[src/rtl/qif_synapse.sv]
// Synaptic current generator: buffers weighted spike events and accumulates them into a
// decaying signed current. Define QIF_SYN_SAT_EN for saturating accumulation (default wraps).
module qif_synapse #(
   parameter int unsigned WIDTH        = 8,
   parameter int unsigned FIFO_DEPTH   = 4,
   parameter int unsigned DECAY_PERIOD = 16,
   parameter int unsigned DECAY_SHIFT  = 3
) (
   input  logic                          clk,
   input  logic                          rst_n,
   input  logic                          syn_en,
   input  logic                          spk_valid,
   input  logic [WIDTH-1:0]              spk_weight,
   output logic                          spk_ready,
   output logic [WIDTH-1:0]              I_syn,
   output logic [$clog2(FIFO_DEPTH):0]   fifo_count,
   output logic                          overflow
);

   localparam int unsigned PtrW = $clog2(FIFO_DEPTH);
   localparam int unsigned CntW = $clog2(DECAY_PERIOD);
   localparam logic [PtrW:0]   FullCnt   = (PtrW + 1)'(FIFO_DEPTH);
   localparam logic [CntW-1:0] DecayLast = CntW'(DECAY_PERIOD - 1);

   logic [WIDTH-1:0] mem_q [FIFO_DEPTH];
   logic [PtrW-1:0]  wr_ptr_q, wr_ptr_d, rd_ptr_q, rd_ptr_d;
   logic [PtrW:0]    count_q, count_d;
   logic [CntW-1:0]  dcnt_q, dcnt_d;
   logic [WIDTH-1:0] acc_q, acc_d;
   logic             ovf_q, ovf_d;

   logic push, pop, decay_fire;
   logic signed [WIDTH-1:0] acc_s, head_s, decay_t;
   logic signed [WIDTH:0]   sum;

   assign spk_ready  = (count_q != FullCnt);
   assign push       = spk_valid & spk_ready;
   assign decay_fire = (dcnt_q == DecayLast);
   assign pop        = ~decay_fire & syn_en & (count_q != '0);

   assign acc_s  = $signed(acc_q);
   assign head_s = $signed(mem_q[rd_ptr_q]);
   assign sum    = {acc_s[WIDTH-1], acc_s} + {head_s[WIDTH-1], head_s};

   always_comb begin
      decay_t = acc_s >>> DECAY_SHIFT;
      // Small positive values would stall at t=0; force a unit step so they reach zero.
      if (decay_t == '0 && !acc_s[WIDTH-1] && acc_s != '0) begin
         decay_t = {{(WIDTH-1){1'b0}}, 1'b1};
      end
   end

   always_comb begin
      acc_d = acc_q;
      if (decay_fire) begin
         acc_d = acc_s - decay_t;
      end else if (pop) begin
`ifdef QIF_SYN_SAT_EN
         if (sum[WIDTH] != sum[WIDTH-1]) begin
            acc_d = sum[WIDTH] ? {1'b1, {(WIDTH-1){1'b0}}} : {1'b0, {(WIDTH-1){1'b1}}};
         end else begin
            acc_d = sum[WIDTH-1:0];
         end
`else
         acc_d = sum[WIDTH-1:0];
`endif
      end
   end

   always_comb begin
      wr_ptr_d = push ? wr_ptr_q + 1'b1 : wr_ptr_q;
      rd_ptr_d = pop  ? rd_ptr_q + 1'b1 : rd_ptr_q;
      count_d  = count_q;
      if (push && !pop) begin
         count_d = count_q + 1'b1;
      end else if (pop && !push) begin
         count_d = count_q - 1'b1;
      end
      dcnt_d = decay_fire ? '0 : dcnt_q + 1'b1;
      ovf_d  = ovf_q | (spk_valid & ~spk_ready);
   end

   always_ff @(posedge clk or posedge rst_n) begin
      if (rst_n) begin
         wr_ptr_q <= '0;
         rd_ptr_q <= '0;
         count_q  <= '0;
         dcnt_q   <= '0;
         acc_q    <= '0;
         ovf_q    <= 1'b0;
      end else begin
         wr_ptr_q <= wr_ptr_d;
         rd_ptr_q <= rd_ptr_d;
         count_q  <= count_d;
         dcnt_q   <= dcnt_d;
         acc_q    <= acc_d;
         ovf_q    <= ovf_d;
      end
   end

   // Storage needs no reset: entries are only read behind the registered pointers.
   always_ff @(posedge clk) begin
      if (push) begin
         mem_q[wr_ptr_q] <= spk_weight;
      end
   end

   assign I_syn      = acc_q;
   assign fifo_count = count_q;
   assign overflow   = ovf_q;

endmodule

[config.mk]
export PLATFORM = ihp-sg13g2
export DESIGN_NAME = qif_synapse
export DESIGN_NICKNAME = d
export VERILOG_FILES = /design/src/rtl/qif_synapse.sv
export SDC_FILE = /design/constraint.sdc
export NUM_CORES = 1
export LEC_CHECK = 0
export ABC_CLOCK_PERIOD_IN_PS = 3100
export BUFFER_PORTS_ARGS = -buffer_cell sg13g2_buf_2
export CAP_MARGIN = 20
export CORE_UTILIZATION = 46
export DETAILED_ROUTE_END_ITERATION = 8
export HOLD_SLACK_MARGIN = 0.06
export PLACE_DENSITY = 0.66
export REMOVE_ABC_BUFFERS = 1
export SLEW_MARGIN = 40
export SYNTH_ARGS = -nofsm -noshare
export SYNTH_HDL_FRONTEND = slang
export SYNTH_SLANG_ARGS = --single-unit
[constraint.sdc]
create_clock -name clk -period 3.1 [get_ports clk]
set_clock_uncertainty 0.2 [all_clocks]
set_input_delay 0.62 -clock clk [delete_from_list [all_inputs] [get_ports clk]]
set_output_delay 0.62 -clock clk [all_outputs]
set_load 0.01 [all_outputs]
==> impl_metrics.tcl, run 1 <==
set metrics [dict create \
    outcome "complete, no violations" \
    die_w_um 140 \
    cp_slowest_cell "mux4_1" \
    worst_hold_path_type "reg -> reg" \
    tightest_slew_ns 0.528 \
    ctsHoldBuffers 0 \
    crit_type "reg -> reg" \
    timing.hold.ws_ns 0.0850 \
    std_cell_rows 27 \
    clock_sinks 52 \
    yosys.area_share.simple_pct 12.6 \
    synth_comb_area_leader "multiplexers" \
    final_common_cell "dfrbpq_1" \
    area_growth_pct 10.5 \
    synth_cell_types 32 \
    clkTransAtPathRegs_ns 0.05 \
    cts_tree "done" \
    cts_buffers 9 \
    slowest_delay_ns 0.35 \
    routed_wirelength_um 7460 \
    grt_overflow 0 \
    avgViaCountPerCell 6.01 \
    dp_hpwl_um 5700 \
    start_util_pct 47.5 \
    drv_fanout 0 \
    syn-cell-area_um2 5070 \
    core_area_um2 10700 \
    wl_per_cell_um 23.7 \
    cp.required_ns 3.01 \
    cts_max_level 3 \
    postCtsSetupBuffers 0 \
    synth_flop_cell "dfrbpq_1" \
    io_pins 25 \
    gp_congestion 0.465 \
    antenna_found_initial 0 \
    yosysWarnings 1 \
    place_ws_ns 0.749 \
    grt_pass1_vias 2024 \
    setup_ws_ns 0.724 \
    taps 0 \
    final_max_slew_viol_count 0 \
    synthMuxAreaShare_pct 18.6 \
    worstPathArrival_ns 2.29 \
    synth-xor-area-share_pct 8.87 \
    antenna_cells 0 \
    avgSynthCellArea_um2 20.5 \
    ys_seq_area_share_pct 50.2 \
    synth-seq-cells 52 \
    tns_ns 0 \
    crit_chain "mux4_1 > or4_1 > nor2_1 > xor2_1 > o21ai_1 > a221oi_1 > a221oi_1 > xnor2_1 > nor2_1 > xnor2_1" \
    fp.dieH_um 140 \
    port_buffers 24 \
    cts_resized 0 \
    setup_viol 0 \
    synth_compound_area_share_pct 5.93 \
    drive_gt1_share_pct 11.4 \
    clockBufferDepth 2 \
    final_cell_mix "dfrbpq_1 (52), mux2_1 (32), tiehi (32)" \
    grt_pass1_wl_um 12300 \
    grt_usage_pct 5.65 \
    crit_path_end_kind "flip-flop" \
    drtIter0Drc 102 \
    fmax_ghz 0.421 \
    utilization_pct 52.5 \
    rsz0062_at_grt "no" \
    final_antenna_net_count 0 \
    cap_violations 0 \
    dieArea_um2 19600 \
    hold_viol_final 0 \
    crit_fanout 6 \
    drt_first_pass_iters 4 \
    drcViolationCount 0 \
    relSlewSlack_pct 78.9 \
    synthCells 247 \
    fin_crit_sh_pct 76.6 \
    clockRootBuffer "buf_4" \
    start_kind "flip-flop" \
    clock_latency_ns 0.24 \
    nets 325 \
    vias 1893 \
    grt_max_degree 9 \
    fin_crit_ns 2.38 \
]
## metal layers
layer	share of wire, %	wire [um]	up-vias	track usage [%]
Metal5	0	0	-	0
Metal4	0.95	71	0	0
Metal3	47	3510	15	9.46
Metal2	52	3890	861	13.6
Metal1	-	-	1017	-
## path summary, 6_finish.rpt
path | end | slack, ns | cells after the start | start
max reg2reg | I_syn[6] | 0.72 | 10 | rd_ptr_q[0]
max in group asynchronous | wr_ptr_q[1] | 1.86 | 3 | rst_n
min | overflow | 0.08 | 1 | overflow
min in group asynchronous | I_syn[1] | 0.51 | 2 | rst_n
min reg2reg | overflow | 0.08 | 1 | overflow
max | I_syn[6] | 0.72 | 10 | rd_ptr_q[0]
## worst max-delay path, delay by kind of cell, from the launching register on
family          cells  cell delay [ns]
mux                 1             0.35
xor+xnor            3             0.31
simple gates        3             0.44
compound gates      3             0.60
flops               1             0.34
## kinds of logic (layout without fill, tap and decap cells)
| group | Yosys count | after routing |
|---|---|---|
| other cells | 1 | 32 |
| buf+inv | 20 | 57 |
| compound gates | 28 | 28 |
| simple gates | 73 | 73 |
| mux | 42 | 42 |
| flops | 52 | 52 |
| xor+xnor | 31 | 31 |
## per-stage QoR
stage | cell area, um2 | cells
6_report | 5610 | 315
5_1_grt | 5610 | 315
4_1_cts | 5610 | 315
3_5_place_dp | 5460 | 302
3_3_place_gp | 5460 | 302
2_1_floorplan | 5170 | 269
## synth_stat cells (all sizes together) (2+ instances only)
library cell,n,area (um2)
nor2b,7,63.5
nand2,16,116
mux4,9,343
dfrbpq,52,2550
o21ai,10,90.7
nand2b,2,18.1
a221oi,7,102
nor3,8,72.6
and2,4,36.3
nor2,19,142
or2,4,36.3
buf,9,127
a21oi,8,72.6
mux2,33,601
xnor2,23,334
or3,2,25.4
nand3,6,54.4
inv,11,59.9
a21o,2,25.4
xor2,8,116
## state kept, by name, indices dropped and copies added (netlist names)
name / cells
mem_q: 32
wr_ptr_q: 2
I_syn: 8
rd_ptr_q: 2
fifo_count: 3
dcnt_q: 4
overflow: 1
## cell type report
class                           count  area, um2
Clock buffer                        9        131
Clock inverter                      4       21.8
Fill cell                         591       5070
Inverter                           11       59.9
Multi-Input combinational cell    174       2330
Sequential cell                    52       2550
Tie cell                           32        232
Timing Repair Buffer               33        283
Power of run 1 is not shown: default switching activity piles up to over one toggle a cycle in this logic, so the estimate is an artifact.
==> run 2, diff against run 1 <==
--- a/config.mk
+++ b/config.mk
@@ -5,7 +5,7 @@
 export SDC_FILE = /design/constraint.sdc
 export NUM_CORES = 1
 export LEC_CHECK = 0
-export ABC_CLOCK_PERIOD_IN_PS = 3100
+export ABC_CLOCK_PERIOD_IN_PS = 2300
 export BUFFER_PORTS_ARGS = -buffer_cell sg13g2_buf_2
 export CAP_MARGIN = 20
 export CORE_UTILIZATION = 46
==> constraint.sdc (replaced) <==
create_clock -name clk -period 2.3 [get_ports clk]
set_clock_uncertainty 0.2 [all_clocks]
set_input_delay 0.46 -clock clk [delete_from_list [all_inputs] [get_ports clk]]
set_output_delay 0.46 -clock clk [all_outputs]
set_load 0.01 [all_outputs]
==> impl_metrics.tcl, run 2 (synthesized netlist as in run 1, its figures left out) <==
set metrics [dict create \
    final_antenna_net_count 0 \
    area_growth_pct 12.0 \
    drive_gt1_share_pct 11.7 \
    critPathLaunch "rd_ptr_q[0]" \
    tightest_slew_ns 0.290 \
    ctsHoldBuffers 0 \
    drtIter0Drc 79 \
    taps 0 \
    dieArea_um2 19600 \
    min_to "overflow" \
    start_kind "flip-flop" \
    grt_overflow 0 \
    drv_fanout 0 \
    avgViaCountPerCell 5.74 \
    wl_metal2_um 4020 \
    whs_path_depth 1 \
    hp-start "overflow" \
    clock_sinks 52 \
    wl_per_cell_um 23.1 \
    clock_latency_ns 0.24 \
    drcViolationCount 0 \
    vias 1865 \
    fin_crit_sh_pct 93.7 \
    clockRootBuffer "buf_4" \
    wl_metal3_um 3410 \
    setup_viol 0 \
    utilization_pct 53.2 \
    wl_metal4_um 78 \
    slowest_delay_ns 0.29 \
    drt_first_pass_iters 4 \
    grt_usage_pct 5.58 \
    reg2reg_to "I_syn[6]" \
    antenna_cells 0 \
    final_common_cell "dfrbpq_1" \
    fin_crit_ns 2.16 \
    cp_slowest_cell "mux4_1" \
    nets 335 \
    crit_fanout 7 \
    grt_pass1_wl_um 12200 \
    cp.required_ns 2.22 \
    clockBufferDepth 2 \
    relSlewSlack_pct 88.4 \
    crit_chain "mux4_1 > or4_1 > nor2_1 > xor2_1 > o21ai_1 > a221oi_1 > a221oi_1 > buf_2 > xnor2_1 > nor2_1 > xnor2_1" \
    antenna_found_initial 0 \
    final_cell_mix "dfrbpq_1 (51), mux2_1 (32), tiehi (32)" \
    hold_viol_final 0 \
    fp.dieH_um 140 \
    largest_register_ffs 32 \
    worstPathArrival_ns 2.07 \
    worst_hold_path_type "reg -> reg" \
    routed_wirelength_um 7520 \
    r2r_setup_slack_ns 0.14 \
    gp_congestion 0.464 \
    cts_buffers 9 \
    core_area_um2 10700 \
    reg2regPathDepth 11 \
    r2r-start "rd_ptr_q[0]" \
    io_pins 25 \
    cap_violations 0 \
    start_util_pct 47.5 \
    largest_register "mem_q" \
    crit_type "reg -> reg" \
    crit_path_end_kind "flip-flop" \
    dp_hpwl_um 5680 \
    port_buffers 24 \
    cts_max_level 3 \
    cts_tree "done" \
    die_w_um 140 \
    final_max_slew_viol_count 0 \
    grt_pass1_vias 1991 \
    outcome "complete, no violations" \
    clkTransAtPathRegs_ns 0.05 \
    grt_max_degree 9 \
    std_cell_rows 27 \
    fmax_ghz 0.464 \
]
## run 2: final cells by class
class | count | area [um2]
clock inverter | 4 | 21.8
sequential | 52 | 2550
multi-input combinational | 174 | 2330
inverter | 11 | 59.9
clock buffer | 9 | 131
fill | 602 | 5000
tie | 32 | 232
timing repair buffer | 43 | 357
## run 2: worst max path at each step
stage | end | slack (ns)
3_5_place_dp | I_syn[6] | -0.02
2_1_floorplan | I_syn[6] | -0.002
4_1_cts | I_syn[6] | 0.02
6_report | I_syn[6] | 0.14
3_3_place_gp | I_syn[6] | 0.06
5_1_grt | I_syn[6] | -0.004
## run 2: per-stage QoR
step                       TNS, ns  cell area, um2  std cells  hold slack [ns]  worst slack [ns]
after global routing      -0.00412            5680        325            0.123          -0.00412
after floorplan           -0.00248            5170        269           0.0706          -0.00248
final                            0            5680        325           0.0834             0.145
after CTS                        0            5660        322           0.0891            0.0218
after global placement           0            5500        308           0.0711            0.0640
after detailed placement   -0.0207            5500        308           0.0755           -0.0199
## run 2: metal layers
metal / vias up / global-route usage (%) / share of wire [%]
Metal5: - / 0 / 0.040
Metal4: 2 / 0 / 1.0
Metal3: 17 / 8.97 / 45
Metal2: 811 / 13.9 / 54
Metal1: 1035 / - / -
## run 2: repair_timing
action	CTS	global route
gates resized for setup	0	1
pin swaps	1	0
setup buffers	1	3
setup endpoints to repair	2	2
## run 2: critical path, delay by kind of cell (launching register included)
| family | cells | cell delay (ns) |
|---|---|---|
| compound gates | 3 | 0.48 |
| mux | 1 | 0.29 |
| xor+xnor | 3 | 0.24 |
| flops | 1 | 0.27 |
| simple gates | 3 | 0.43 |
| buf+inv | 1 | 0.12 |
Power of run 2 is left out for the same reason.
==> run 3, diff against run 2 <==
--- a/config.mk
+++ b/config.mk
@@ -8,12 +8,13 @@
 export ABC_CLOCK_PERIOD_IN_PS = 2300
 export BUFFER_PORTS_ARGS = -buffer_cell sg13g2_buf_2
 export CAP_MARGIN = 20
+export CELL_PAD_IN_SITES_DETAIL_PLACEMENT = 1
+export CELL_PAD_IN_SITES_GLOBAL_PLACEMENT = 1
 export CORE_UTILIZATION = 46
 export DETAILED_ROUTE_END_ITERATION = 8
 export HOLD_SLACK_MARGIN = 0.06
-export PLACE_DENSITY = 0.66
+export PLACE_DENSITY_LB_ADDON = 0.1
 export REMOVE_ABC_BUFFERS = 1
-export SLEW_MARGIN = 40
 export SYNTH_ARGS = -nofsm -noshare
 export SYNTH_HDL_FRONTEND = slang
 export SYNTH_SLANG_ARGS = --single-unit
==> impl_metrics.tcl, run 3 (synthesized netlist as in run 1, its figures left out) <==
set metrics [dict create \
    outcome "complete, no violations" \
    grt_max_degree 9 \
    clkTransAtPathRegs_ns 0.05 \
    wl_metal4_um 30 \
    final_area_um2 5700 \
    routed.top_layer "Metal4" \
    cp.required_ns 2.21 \
    min_to "overflow" \
    crit_chain "mux4_1 > or4_1 > nor2_2 > xor2_1 > o21ai_1 > a221oi_1 > a221oi_1 > buf_2 > xnor2_1 > nor2_1 > xnor2_1" \
    port_buffers 24 \
    routed_wirelength_um 8080 \
    taps 0 \
    fin_crit_sh_pct 96.2 \
    cts_buffers 9 \
    drtIter0Drc 76 \
    cap_violations 0 \
    area_growth_pct 12.3 \
    crit_fanout 6 \
    std_cell_rows 27 \
    final_cell_mix "dfrbpq_1 (51), mux2_1 (32), tiehi (32)" \
    place_ws_ns -0.0421 \
    final.fill_count 676 \
    drt_first_pass_iters 4 \
    critPathBufInv 1 \
    wl_per_cell_um 24.9 \
    largest_register "mem_q" \
    wl_metal2_um 4490 \
    clock_sinks 52 \
    crit_path_end_kind "flip-flop" \
    multi_input_area_um2 2340 \
    placed_area_um2 5480 \
    grt_overflow 0 \
    dp_hpwl_um 6050 \
    whs_path_depth 1 \
    setup_ws_ns 0.0864 \
    final-seq-area_um2 2550 \
    tightest_slew_ns 0.284 \
    drcViolationCount 0 \
    fmax_ghz 0.452 \
    setup_viol 0 \
    wl_metal3_um 3560 \
    antenna_found_initial 0 \
    cts_max_level 3 \
    avgViaCountPerCell 5.84 \
    dieArea_um2 19600 \
    ctsHoldBuffers 0 \
    slowest_delay_ns 0.28 \
    clock_latency_ns 0.23 \
    worstPathArrival_ns 2.13 \
    cp.depth 11 \
    path_delay_family "compound AO/OA/AOI/OAI gates" \
    nets 334 \
    relSlewSlack_pct 88.7 \
    crit_type "reg -> reg" \
    grt_usage_pct 6.02 \
    utilization_pct 53.3 \
    antenna_cells 0 \
    fin_crit_ns 2.21 \
    final_common_cell "dfrbpq_1" \
    die_w_um 140 \
    vias 1892 \
    drv_fanout 0 \
    clockRootBuffer "buf_4" \
    r2r_setup_slack_ns 0.09 \
    worst_hold_path_type "reg -> reg" \
    grt_pass1_vias 2104 \
    reg2regPathDepth 11 \
    hp-start "overflow" \
    clockBufferDepth 2 \
    gp_congestion 0.457 \
    reg2reg_to "I_syn[6]" \
    fp.dieH_um 140 \
    drive_gt1_share_pct 13.3 \
    largest_register_ffs 32 \
    start_util_pct 47.5 \
    grt_pass1_wl_um 13200 \
    core_area_um2 10700 \
    final_antenna_net_count 0 \
    start_kind "flip-flop" \
    hold_viol_final 0 \
    cp_slowest_cell "mux4_1" \
    io_pins 25 \
    cts_tree "done" \
    r2r-start "rd_ptr_q[0]" \
    final_max_slew_viol_count 0 \
]
[run 3: changes by cell type in the layout (fill, tap and decap cells not counted), sizes merged]
| cell | previous run | this run |
|---|---|---|
| buf | 52 | 51 |
[run 3: worst max path at each step]
stage | startpoint | to
2_1_floorplan | rd_ptr_q[0] | I_syn[6]
3_5_place_dp | rd_ptr_q[0] | I_syn[6]
6_report | rd_ptr_q[0] | I_syn[6]
5_1_grt | rd_ptr_q[0] | I_syn[6]
4_1_cts | rd_ptr_q[0] | I_syn[6]
3_3_place_gp | rd_ptr_q[0] | I_syn[6]
[run 3: worst reg2reg max path: cells and delay by family, from the launching register on]
family          cells  stage delay [ns]
buf+inv             1             0.13
simple gates        3             0.46
flops               1             0.26
compound gates      3             0.51
xor+xnor            3             0.26
mux                 1             0.28
[run 3: routing by layer]
metal / track usage, % / up-vias
Metal2: 15.6 / 846
Metal4: 0 / 0
Metal1: - / 1035
Metal5: 0 / -
Metal3: 9.28 / 11
[run 3: timing repair]
action,in CTS,in global routing
setup buffers,0,6
gates resized for setup,2,2
gates cloned,0,0
pin swaps,0,4
setup endpoints to repair,2,2
[run 3: area by class of cell]
| cell class | count | share of cell area [%] |
|---|---|---|
| Timing Repair Buffer | 42 | 6.34 |
| Sequential cell | 52 | 44.7 |
| Inverter | 11 | 1.05 |
| Multi-Input combinational cell | 174 | 41.1 |
| Clock inverter | 4 | 0.382 |
| Tie cell | 32 | 4.08 |
| Clock buffer | 9 | 2.29 |
[run 3: per-stage QoR]
| step | TNS, ns | std cells | hold WS, ns |
|---|---|---|---|
| after floorplan | -0.00248 | 269 | 0.0706 |
| after global placement | 0 | 305 | 0.0757 |
| final | 0 | 324 | 0.0873 |
| after CTS | 0 | 318 | 0.0932 |
| after global routing | -0.0521 | 324 | 0.108 |
| after detailed placement | -0.0633 | 305 | 0.0780 |
Power of run 3 is left out for the same reason.
